[config.mk]
export PLATFORM = asap7
export DESIGN_NAME = hclockdiv_multi_flat
export DESIGN_NICKNAME = d
export VERILOG_FILES = /design/src/rtl/hclockdiv_multi_if.sv /design/src/rtl/hclockdiv_multi.sv /design/src/flat_wrapper.sv
export SDC_FILE = /design/constraint.sdc
export NUM_CORES = 1
export LEC_CHECK = 0
export ABC_AREA = 1
export BUFFER_PORTS_ARGS = -buffer_cell BUFx2_ASAP7_75t_R
export CORE_MARGIN = 1.2
export CORE_UTILIZATION = 35
export CORNER = TC
export CTS_CLUSTER_SIZE = 20
export DETAILED_ROUTE_END_ITERATION = 7
export PLACE_DENSITY_LB_ADDON = 0.15
export SETUP_SLACK_MARGIN = 50.0
export SLEW_MARGIN = 25
export SYNTH_ARGS = -nofsm -noshare
export SYNTH_HDL_FRONTEND = slang
export SYNTH_SLANG_ARGS = --single-unit
[constraint.sdc]
# times in ps, capacitances in fF
create_clock -name iclk -period 570 [get_ports iclk]
set_clock_uncertainty 20 [all_clocks]
set_input_delay 114 -clock iclk [delete_from_list [all_inputs] [get_ports iclk]]
set_output_delay 114 -clock iclk [all_outputs]
set_load 1 [all_outputs]
[src/rtl/hclockdiv_multi_if.sv]
// Control and status bundle for hclockdiv_multi.
//   ien       per-channel run enable (level)
//   iresync   1-cycle pulse: phase-align all running channels
//   idiv_wr   1-cycle write strobe for a half-period value
//   idiv_sel  channel index for the write
//   idiv_val  new half-period in iclk cycles (0 is ignored)
//   oclk      divided clocks, registered
//   otick     1-cycle pulse on each oclk 0->1 transition
//   orunning  channel is not idle
interface hclockdiv_multi_if #(
  parameter int NCH = 4,
  parameter int W   = 32,
  parameter int SW  = (NCH > 1) ? $clog2(NCH) : 1
);
  logic [NCH-1:0] ien;
  logic           iresync;
  logic           idiv_wr;
  logic [SW-1:0]  idiv_sel;
  logic [W-1:0]   idiv_val;
  logic [NCH-1:0] oclk;
  logic [NCH-1:0] otick;
  logic [NCH-1:0] orunning;

  modport master (output ien, iresync, idiv_wr, idiv_sel, idiv_val,
                  input  oclk, otick, orunning);
  modport slave  (input  ien, iresync, idiv_wr, idiv_sel, idiv_val,
                  output oclk, otick, orunning);
endinterface

[src/rtl/hclockdiv_multi.sv]
// N-channel programmable 50%-duty clock divider with per-channel tick.
//   iclk, irst_n  system clock, synchronous active-low reset
//   bus           hclockdiv_multi_if slave (enables, resync, write port, outputs)
// Each channel counts iclk cycles up to its active half-period and toggles.
// The active half-period only reloads from pending at a toggle, at enable or
// on resync, so a half-phase never mixes two values.

// One divider channel. wr is already decoded (channel hit, nonzero value).
module hclockdiv_ch #(
  parameter int W            = 32,
  parameter int DEFAULT_HALF = 250000
) (
  input  logic         clk,
  input  logic         rst_n,
  input  logic         en,
  input  logic         resync,
  input  logic         wr,
  input  logic [W-1:0] val,
  output logic         div_clk,
  output logic         tick,
  output logic         running
);
  typedef enum logic [1:0] {IDLE, RUN, STOPPING} state_t;

  state_t       state, state_n;
  logic [W-1:0] count, count_n, active, active_n, pending, pending_n;
  logic         lvl, lvl_n, tick_n;
  logic         last;

  assign last = (count == active - W'(1));

  always_comb begin
    state_n   = state;
    count_n   = count;
    active_n  = active;
    lvl_n     = lvl;
    tick_n    = 1'b0;
    pending_n = wr ? val : pending;
    case (state)
      IDLE: begin
        if (en) begin
          state_n  = RUN;
          count_n  = '0;
          lvl_n    = 1'b0;
          active_n = pending;
        end
      end
      default: begin
        if (resync) begin
          // Resync wins over toggle and stop; a stopping channel just ends.
          count_n  = '0;
          lvl_n    = 1'b0;
          active_n = pending;
          if (state == STOPPING) state_n = IDLE;
        end else if (!en && !lvl) begin
          // Low phase: stopping now cannot produce a runt pulse.
          state_n = IDLE;
          count_n = '0;
        end else if (last) begin
          count_n  = '0;
          lvl_n    = ~lvl;
          active_n = pending;  // old pending if a write lands on this edge
          tick_n   = ~lvl;
          state_n  = (!en && lvl) ? IDLE : RUN;
        end else begin
          count_n = count + W'(1);
          state_n = en ? RUN : STOPPING;
        end
      end
    endcase
  end

  always_ff @(posedge clk) begin
    if (!rst_n) begin
      state   <= IDLE;
      count   <= '0;
      active  <= W'(DEFAULT_HALF);
      pending <= W'(DEFAULT_HALF);
      lvl     <= 1'b0;
      tick    <= 1'b0;
    end else begin
      state   <= state_n;
      count   <= count_n;
      active  <= active_n;
      pending <= pending_n;
      lvl     <= lvl_n;
      tick    <= tick_n;
    end
  end

  assign div_clk = lvl;
  assign running = (state != IDLE);
endmodule

module hclockdiv_multi #(
  parameter int NCH          = 4,
  parameter int W            = 32,
  parameter int DEFAULT_HALF = 250000
) (
  input  logic              iclk,
  input  logic              irst_n,
  hclockdiv_multi_if.slave  bus
);
  localparam int SW = (NCH > 1) ? $clog2(NCH) : 1;

  logic [NCH-1:0] wr_hit;

  for (genvar c = 0; c < NCH; c++) begin : g_ch
    // Out-of-range selects match no channel; zero half-periods are dropped.
    assign wr_hit[c] = bus.idiv_wr && (bus.idiv_val != '0) &&
                       (bus.idiv_sel == SW'(c));

    hclockdiv_ch #(.W(W), .DEFAULT_HALF(DEFAULT_HALF)) u_ch (
      .clk     (iclk),
      .rst_n   (irst_n),
      .en      (bus.ien[c]),
      .resync  (bus.iresync),
      .wr      (wr_hit[c]),
      .val     (bus.idiv_val),
      .div_clk (bus.oclk[c]),
      .tick    (bus.otick[c]),
      .running (bus.orunning[c])
    );
  end
endmodule
[src/flat_wrapper.sv]
// flat-port wrapper written by rule: the top's interface ports become plain ports
module hclockdiv_multi_flat 
#(
  parameter int NCH          = 4,
  parameter int W            = 32,
  parameter int DEFAULT_HALF = 250000
)
  (iclk, irst_n, bus_ien, bus_iresync, bus_idiv_wr, bus_idiv_sel, bus_idiv_val, bus_oclk, bus_otick, bus_orunning);
  hclockdiv_multi_if #(.NCH(NCH), .W(W)) bus_i ();
  input  logic iclk;
  input  logic irst_n;
  input wire logic [$bits(bus_i.ien)-1:0] bus_ien;
  input wire logic [$bits(bus_i.iresync)-1:0] bus_iresync;
  input wire logic [$bits(bus_i.idiv_wr)-1:0] bus_idiv_wr;
  input wire logic [$bits(bus_i.idiv_sel)-1:0] bus_idiv_sel;
  input wire logic [$bits(bus_i.idiv_val)-1:0] bus_idiv_val;
  output wire logic [$bits(bus_i.oclk)-1:0] bus_oclk;
  output wire logic [$bits(bus_i.otick)-1:0] bus_otick;
  output wire logic [$bits(bus_i.orunning)-1:0] bus_orunning;
  assign bus_i.ien = bus_ien;
  assign bus_i.iresync = bus_iresync;
  assign bus_i.idiv_wr = bus_idiv_wr;
  assign bus_i.idiv_sel = bus_idiv_sel;
  assign bus_i.idiv_val = bus_idiv_val;
  assign bus_oclk = bus_i.oclk;
  assign bus_otick = bus_i.otick;
  assign bus_orunning = bus_i.orunning;
  hclockdiv_multi #(.NCH(NCH), .W(W), .DEFAULT_HALF(DEFAULT_HALF)) u_core (.iclk(iclk), .irst_n(irst_n), .bus(bus_i));
endmodule
==> impl_metrics.env, run 1 <==
export IMPL_start_util=0.353
export IMPL_die_w_um=36.4
export IMPL_grt_max_degree=83
export IMPL_multiInputGateArea_um2=253
export IMPL_yosysSeqAreaShare=0.289
export IMPL_clock_latency_ps=101
export IMPL_ys_warn_count=1
export IMPL_stdcell_count=3729
export IMPL_placed_cell_area_um2=412
export IMPL_drt_wl_total_um=8920
export IMPL_fmax_ghz=1.97
export IMPL_ys_flop_type="DFFHQNx1"
export IMPL_ys_async_sr_fraction=0
export IMPL_routabilityCongestion=0.577
export IMPL_critical_path_class="flip-flop to flip-flop"
export IMPL_grt_setup_unrepaired="yes"
export IMPL_regToRegSetupSlack_ps=63
export IMPL_setup_violations=0
export IMPL_maxCapViolCount=0
export IMPL_grt_first_pass_wirelength_um=13500
export IMPL_hold_path_class="primary input to flip-flop"
export IMPL_pwr_density_cell_nw_per_um2=4660
export IMPL_worst_path_max_delay_cell="DFFHQNx1"
export IMPL_clkSinkCount=400
export IMPL_final_cell_mix="NAND2x1 (535), INVx1 (506), DFFHQNx1 (393)"
export IMPL_routed_via_density=6.95
export IMPL_finalHoldViolCount=0
export IMPL_grt_overflow=0
export IMPL_total_power_mw=1.99
export IMPL_tightest_slew_ps=198
export IMPL_wl_per_cell_um=2.39
export IMPL_crit_path_max_incr_delay_ps=62
export IMPL_die_h_um=36.4
export IMPL_cp_data_arrival_time_ps=580
export IMPL_synth_avg_cell_area_um2=0.120
export IMPL_slew_violations=0
export IMPL_die_area_um2=1320
export IMPL_area_delta_synth_final_pct=5.58
export IMPL_p_leak_nw=383
export IMPL_slew_headroom=0.380
export IMPL_placed_cells=3655
export IMPL_ys_seq_elements=400
export IMPL_cts_tree="built"
export IMPL_numCtsBuffers=26
export IMPL_clk_pin_slew_worst_paths_ps=16
export IMPL_start_kind="flip-flop"
export IMPL_critical_path_top_delay_family="simple AND/OR/NAND/NOR gates"
export IMPL_status="completed"
export IMPL_hold_buffers=0
export IMPL_ios=54
export IMPL_fin_tns_setup_ps=0
export IMPL_grtUsageTotal=0.0804
export IMPL_crit_path_end_kind="flip-flop"
export IMPL_timing_hold_ws_ps=29.6
export IMPL_grt_pass1_vias=23700
export IMPL_synthCells=3367
export IMPL_worst_path_buf_inv=1
export IMPL_place_hpwl_um=6890
export IMPL_placement_io_buffers=53
export IMPL_rows=125
export IMPL_final_common_cell="NAND2x1"
export IMPL_ant_nets=0
export IMPL_synth_nets=3409
export IMPL_cp_max_fo=26
export IMPL_syn_cell_area_um2=404
export IMPL_htree_num_levels=1
export IMPL_period_share=0.889
export IMPL_num_fill_cells=5758
export IMPL_synth_cell_types=37
export IMPL_root_buffer="BUFx8"
export IMPL_peakVddDrop_mv=2.46
export IMPL_min_period_ps=507
export IMPL_drive_gt1_frac=0.230
export IMPL_drt_iter0_drc=476
export IMPL_seq_area_um2=117
export IMPL_drc=0
export IMPL_design_core_area_um2=1140
export IMPL_clk_path_buf_depth=3
export IMPL_cp_data_required_time_ps=643
export IMPL_crit_chain="NAND2x1 > NOR2x1 > NAND2x1 > NOR2x2 > NAND2x2 > XOR2x1 > AND2x4 > NOR2x1 > NAND3x1 > NOR2x1 > NAND2x1 > OAI21x1 > NAND2x2 > BUFx10 > AND2x2 > NOR2x2"
export IMPL_drtPass1Iterations=4
export IMPL_vias=25900
export IMPL_antenna_diode_count=0
export IMPL_fin_area_um2=426
export IMPL_nets=3442
registers in the layout (all words and copies together), names as in the netlist:
| name | cells |
|---|---|
| u_core.g_ch.u_ch.active | 128 |
| u_core.g_ch.u_ch.count | 128 |
| u_core.g_ch.u_ch.pending | 128 |
| u_core.g_ch.u_ch.state | 8 |
| u_core.g_ch.u_ch.div_clk | 4 |
| u_core.g_ch.u_ch.tick | 4 |
worst reg2reg max path, stage delays in order, from the launching register on:
cell and delay [ps]:
DFFHQNx1 62, NAND2x1 32, NOR2x1 24, NAND2x1 27, NOR2x2 26, NAND2x2 33, XOR2x1 38, AND2x4 28
NOR2x1 12, NAND3x1 20, NOR2x1 14, NAND2x1 15, OAI21x1 22, NAND2x2 33, BUFx10 37, AND2x2 45
NOR2x2 11
kinds of logic after synthesis:
logic type | Yosys count | synth area share
and+or+nand+nor | 1501 | 0.371
buffers and inverters | 662 | 0.0859
AOI/OAI and AO/OA | 552 | 0.154
DFF | 400 | 0.289
xor gates and xnor gates | 252 | 0.100
layer usage:
layer	track usage	up-vias	routed length [um]
M1	-	10700	-
M2	0.198	14500	4000
M3	0.168	636	4420
M4	0.0117	90	356
M5	0.0103	0	142
M6	0	0	0
M7	0	-	0
cell type report:
type | instances | share of cell area
multi-input cells | 2305 | 0.595
flip-flops and latches | 400 | 0.274
inverters | 513 | 0.0530
repair buffers | 154 | 0.0326
clock buffers | 36 | 0.0223
well taps | 313 | 0.0214
clock inverters | 8 | 0.00216
Yosys cell counts, types with 58 or more instances:
library cell | number | area share
NOR3x1 | 58 | 0.023
AO21x1 | 70 | 0.015
OR3x1 | 80 | 0.017
AND3x1 | 96 | 0.021
OA211x2 | 107 | 0.031
NOR2x1 | 344 | 0.075
AND2x2 | 119 | 0.026
INVx1 | 510 | 0.055
BUFx2 | 120 | 0.022
NAND3x1 | 159 | 0.063
NAND2x1 | 540 | 0.12
XOR2x2 | 206 | 0.082
OAI21x1 | 116 | 0.034
AOI21x1 | 200 | 0.058
DFFHQNx1 | 400 | 0.29
what timing repair did:
item	4_1_cts	5_1_grt
setup buffers	5	25
pin swaps	1	21
setup endpoints to repair	60	170
gates resized for setup	3	27
final timing paths:
path | from | end | cells past startpoint
worst max-delay path | u_core.g_ch[2].u_ch.active[9] | u_core.g_ch[2].u_ch.active[1] | 16
worst min-delay path | bus_ien[1] | u_core.g_ch[1].u_ch.count[25] | 3
worst max register to register | u_core.g_ch[2].u_ch.active[9] | u_core.g_ch[2].u_ch.active[1] | 16
worst min register to register | u_core.g_ch[2].u_ch.pending[18] | u_core.g_ch[2].u_ch.active[18] | 3
power by group:
group          internal [mW]  switching (mW)  leakage, nW  total [mW]
combinational          0.163           0.252          279       0.415
sequential             0.876          0.0292         88.6       0.906
clock                  0.354           0.314         15.5       0.667
stage by stage:
step,util,worst slack [ps]
after floorplan,-,76.9
after global routing,0.372,46.1
after CTS,0.369,52.3
after global placement,0.360,46.2
final,0.372,63.3
after detailed placement,0.360,42.8
(Power assumes the default switching activity.)
==> run 2, diff against run 1 <==
Settings changed: RECOVER_POWER from default to 50.
==> impl_metrics.env, run 2 (synthesis gave the netlist of run 1 again) <==
export IMPL_status="completed"
export IMPL_grt_first_pass_wirelength_um=13500
export IMPL_p_leak_nw=381
export IMPL_critical_path_class="flip-flop to flip-flop"
export IMPL_drt_wl_total_um=8910
export IMPL_final_cell_mix="NAND2x1 (538), INVx1 (507), DFFHQNx1 (393)"
export IMPL_cts_tree="built"
export IMPL_drive_gt1_frac=0.229
export IMPL_critical_path_top_delay_family="simple AND/OR/NAND/NOR gates"
export IMPL_setup_violations=0
export IMPL_min_period_ps=526
export IMPL_routed_via_density=6.95
export IMPL_fin_area_um2=426
export IMPL_ant_nets=0
export IMPL_r2r_start="u_core.g_ch[1].u_ch.active[8]"
export IMPL_grt_overflow=0
export IMPL_worst_path_buf_inv=2
export IMPL_worst_path_max_delay_cell="DFFHQNx2"
export IMPL_place_hpwl_um=6890
export IMPL_fin_tns_setup_ps=0
export IMPL_hold_path_class="primary input to flip-flop"
export IMPL_ios=54
export IMPL_cp_data_arrival_time_ps=591
export IMPL_drc=0
export IMPL_design_core_area_um2=1140
export IMPL_crit_path_max_incr_delay_ps=66
export IMPL_timing_hold_ws_ps=30.2
export IMPL_hold_buffers=0
export IMPL_vias=25900
export IMPL_maxCapViolCount=0
export IMPL_final_common_cell="NAND2x1"
export IMPL_clock_latency_ps=101
export IMPL_antenna_diode_count=0
export IMPL_root_buffer="BUFx8"
export IMPL_fin_util=0.372
export IMPL_clk_path_buf_depth=3
export IMPL_nets=3442
export IMPL_clk_pin_slew_worst_paths_ps=18
export IMPL_slew_violations=0
export IMPL_routabilityCongestion=0.577
export IMPL_grt_max_degree=83
export IMPL_htree_num_levels=1
export IMPL_grtUsageTotal=0.0804
export IMPL_period_share=0.923
export IMPL_area_delta_synth_final_pct=5.41
export IMPL_crit_path_end_kind="flip-flop"
export IMPL_peakVddDrop_mv=2.45
export IMPL_min_from="bus_ien[1]"
export IMPL_die_area_um2=1320
export IMPL_rows=125
export IMPL_largestRegisters="u_core.g_ch.u_ch.active: 128 flops, u_core.g_ch.u_ch.count: 128 flops, u_core.g_ch.u_ch.pending: 128 flops"
export IMPL_fmax_ghz=1.90
export IMPL_critPathLaunch="u_core.g_ch[1].u_ch.active[8]"
export IMPL_placed_cell_area_um2=412
export IMPL_grt_setup_unrepaired="yes"
export IMPL_start_util=0.353
export IMPL_total_power_mw=1.99
export IMPL_start_kind="flip-flop"
export IMPL_cp_max_fo=36
export IMPL_finalHoldViolCount=0
export IMPL_slew_headroom=0.0228
export IMPL_placement_io_buffers=53
export IMPL_numCtsBuffers=26
export IMPL_pwr_density_cell_nw_per_um2=4670
export IMPL_crit_chain="BUFx2 > NAND2x2 > NOR2x1 > NAND2x1 > NOR2x1 > NAND2x2 > XNOR2x2 > NOR2x1 > NAND2x1 > NOR2x1 > NAND3x1 > OAI21x1 > BUFx6f > AO21x1 > AOI21x1"
export IMPL_drtPass1Iterations=4
export IMPL_die_w_um=36.4
export IMPL_tightest_slew_ps=313
export IMPL_grt_pass1_vias=23700
export IMPL_drt_iter0_drc=474
export IMPL_cpMostUsedCell="NOR2x1"
export IMPL_clkSinkCount=400
export IMPL_wl_per_cell_um=2.39
export IMPL_die_h_um=36.4
export IMPL_cp_data_required_time_ps=634
-- run 2: changes by cell type in the layout (fill, tap and decap cells not counted) --
cell	change
BUFx2	+15
BUFx3	-11
BUFx6f	-4
NAND2x1	+3
NAND2x2	-3
INVx1	+1
INVx2	-1
NOR2x1	+1
NOR2x2	-1
-- run 2: area by class of cell --
class / count / area [um^2]
Fill cell: 5771 / 719
Multi-Input combinational cell: 2305 / 253
Sequential cell: 400 / 117
Inverter: 513 / 22.6
Timing Repair Buffer: 154 / 13.4
Clock buffer: 36 / 9.49
Tap cell: 313 / 9.13
Clock inverter: 8 / 0.919
-- run 2: path summary, 6_finish.rpt --
| check | slack [ps] | to | depth (start not counted) |
|---|---|---|---|
| worst min register to register | 44 | u_core.g_ch[2].u_ch.active[18] | 3 |
| worst max register to register | 44 | u_core.g_ch[1].u_ch.active[1] | 15 |
| worst min-delay path | 30 | u_core.g_ch[1].u_ch.count[25] | 3 |
| worst max-delay path | 44 | u_core.g_ch[1].u_ch.active[1] | 15 |
-- run 2: repair_timing --
action,4_1_cts,5_1_grt
setup endpoints to repair,60,170
setup buffers,5,25
endpoints found under the hold margin,0,0
resized for setup,3,27
pin swaps,1,21
-- run 2: per-layer routing --
layer,track usage,routed length (um),share of wire,up-vias
M7,0,0,0,-
M6,0,0,0,0
M5,0.0103,141,0.016,0
M4,0.0117,374,0.042,87
M3,0.168,4420,0.50,653
M2,0.198,3980,0.45,14500
M1,-,-,-,10700
-- run 2: through the flow --
| step | std cells | setup slack (ps) |
|---|---|---|
| finish | 3729 | 43.7 |
| global route | 3729 | 26.1 |
| CTS | 3704 | 52.3 |
| detailed placement | 3655 | 42.8 |
| global placement | 3655 | 46.2 |
| floorplan | 3367 | 76.9 |
-- run 2: power breakdown --
group | switching (mW) | total (mW) | internal (mW) | leakage [nW]
sequential | 0.0291 | 0.906 | 0.876 | 88.6
clock | 0.314 | 0.667 | 0.354 | 15.5
combinational | 0.252 | 0.415 | 0.163 | 277
-- run 2: worst register-to-register path, stage by stage (launching register included) --
cell      delay, ps
DFFHQNx2         66
BUFx2            32
NAND2x2          18
NOR2x1           21
NAND2x1          19
NOR2x1           40
NAND2x2          41
XNOR2x2          37
NOR2x1           15
NAND2x1          15
NOR2x1           17
NAND3x1          21
OAI21x1          23
BUFx6f           32
AO21x1           80
AOI21x1          13
==> run 3, diff against run 2 <==
Settings changed: PLACE_DENSITY_LB_ADDON 0.15 to default.
==> impl_metrics.env, run 3 (synthesis gave the netlist of run 1 again) <==
export IMPL_status="complete, but fails checks"
export IMPL_violations="slew limit"
export IMPL_drt_iter0_drc=486
export IMPL_ant_nets=0
export IMPL_slew_headroom=-0.133
export IMPL_p_clk_frac=0.352
export IMPL_rows=125
export IMPL_p_comb_frac=0.202
export IMPL_p_leak_nw=381
export IMPL_ios=54
export IMPL_drc=0
export IMPL_drt_wl_total_um=8450
export IMPL_pwr_density_cell_nw_per_um2=4790
export IMPL_slew_violations=84
export IMPL_vias=26200
export IMPL_nets=3427
export IMPL_tightest_slew_ps=362
export IMPL_crit_path_end_kind="flip-flop"
export IMPL_clk_pin_slew_worst_paths_ps=17
export IMPL_fmax_ghz=1.88
export IMPL_routabilityCongestion=0.598
export IMPL_design_core_area_um2=1140
export IMPL_die_w_um=36.4
export IMPL_cp_data_required_time_ps=629
export IMPL_min_period_ps=533
export IMPL_pwr_share_seq=0.446
export IMPL_period_share=0.935
export IMPL_grt_overflow=0
export IMPL_clkSinkCount=400
export IMPL_timing_hold_ws_ps=31.8
export IMPL_finalHoldViolCount=0
export IMPL_routed_via_density=7.05
export IMPL_die_h_um=36.4
export IMPL_largestRegisters="u_core.g_ch.u_ch.active: 128 flops, u_core.g_ch.u_ch.count: 128 flops, u_core.g_ch.u_ch.pending: 128 flops"
export IMPL_htree_num_levels=1
export IMPL_drtPass1Iterations=4
export IMPL_setup_violations=0
export IMPL_area_delta_synth_final_pct=5.28
export IMPL_critical_path_class="flip-flop to flip-flop"
export IMPL_place_hpwl_um=6490
export IMPL_clock_latency_ps=103
export IMPL_hold_buffers=0
export IMPL_peakVddDrop_mv=2.46
export IMPL_cp_data_arrival_time_ps=592
export IMPL_grt_pass1_vias=23600
export IMPL_r2r_start="u_core.g_ch[1].u_ch.active[1]"
export IMPL_cp_max_fo=36
export IMPL_numCtsBuffers=26
export IMPL_critPathLaunch="u_core.g_ch[1].u_ch.active[1]"
export IMPL_hold_path_class="primary input to flip-flop"
export IMPL_min_from="bus_ien[1]"
export IMPL_p_switching_mw=0.592
export IMPL_root_buffer="BUFx8"
export IMPL_grt_max_degree=115
export IMPL_clk_path_buf_depth=3
export IMPL_cts_tree="built"
export IMPL_final_common_cell="NAND2x1"
export IMPL_power_internal_mw=1.44
export IMPL_p_sw_frac=0.291
export IMPL_start_util=0.353
export IMPL_wl_per_cell_um=2.28
export IMPL_fin_tns_setup_ps=0
export IMPL_drive_gt1_frac=0.224
export IMPL_grt_first_pass_wirelength_um=12800
export IMPL_grtUsageTotal=0.0755
export IMPL_start_kind="flip-flop"
export IMPL_die_area_um2=1320
export IMPL_grt_setup_unrepaired="no"
export IMPL_maxCapViolCount=0
export IMPL_antenna_diode_count=0
export IMPL_placement_io_buffers=53
export IMPL_final_cell_mix="NAND2x1 (541), INVx1 (506), DFFHQNx1 (396)"
==> run 3: path summary, 6_finish.rpt <==
kind	cells past startpoint	endpoint	slack, ps
max	13	u_core.g_ch[1].u_ch.active[10]	37
min	3	u_core.g_ch[1].u_ch.count[25]	32
max reg2reg	13	u_core.g_ch[1].u_ch.active[10]	37
min reg2reg	3	u_core.g_ch[0].u_ch.active[1]	44
==> run 3: through the flow <==
stage / utilization / std cells / instance area, um^2 / power, mW / setup WS [ps]
finish: 0.371 / 3715 / 425 / 2.03 / 37.0
global route: 0.371 / 3715 / 425 / 2.09 / 25.8
CTS: 0.370 / 3696 / 423 / 2.04 / 48.7
detailed placement: 0.359 / 3644 / 411 / 1.33 / 37.7
global placement: 0.359 / 3644 / 411 / 1.33 / 40.1
floorplan: - / 3367 / 404 / 1.28 / 76.9
==> run 3: critical path: stages, from the launching register on <==
cell      delay [ps]
DFFHQNx1          62
NAND2x1           36
NOR2x2            35
NAND2x1           26
NOR2x1            46
NAND3x2           41
XOR2x2            34
XOR2x2            36
NOR2x1            15
NAND3x1           19
OAI21x1           21
BUFx6f            33
AO21x1            42
AOI21x1           13
==> run 3: layer usage <==
layer	vias up	routed length (um)	track usage	share of wire
M1	10700	-	-	-
M2	14600	3740	0.191	0.44
M3	786	4100	0.153	0.48
M4	102	453	0.0101	0.054
M5	0	164	0.0102	0.019
M6	0	0	0	0
M7	-	0	0	0
==> run 3: final cells by class <==
| class | instances | area [um^2] |
|---|---|---|
| clock buffer | 41 | 10.9 |
| tap | 313 | 9.13 |
| multi-input combinational | 2306 | 253 |
| clock inverter | 4 | 0.408 |
| fill | 5556 | 720 |
| timing repair buffer | 138 | 12.2 |
| sequential | 400 | 117 |
| inverter | 513 | 22.6 |
==> run 3: what timing repair did <==
item,CTS,global route
gates cloned,1,0
resized for setup,4,17
endpoints found under the hold margin,0,0
pin swaps,4,14
setup endpoints to repair,89,203
setup buffers,6,18
==> run 3: power by group through the flow <==
stage | clock network [mW] | registers (mW) | logic (mW)
floorplan | 0 | 0.927 | 0.357
global placement | 0 | 0.935 | 0.398
detailed placement | 0 | 0.935 | 0.399
CTS | 0.727 | 0.909 | 0.403
global route | 0.749 | 0.907 | 0.430
finish | 0.716 | 0.907 | 0.411
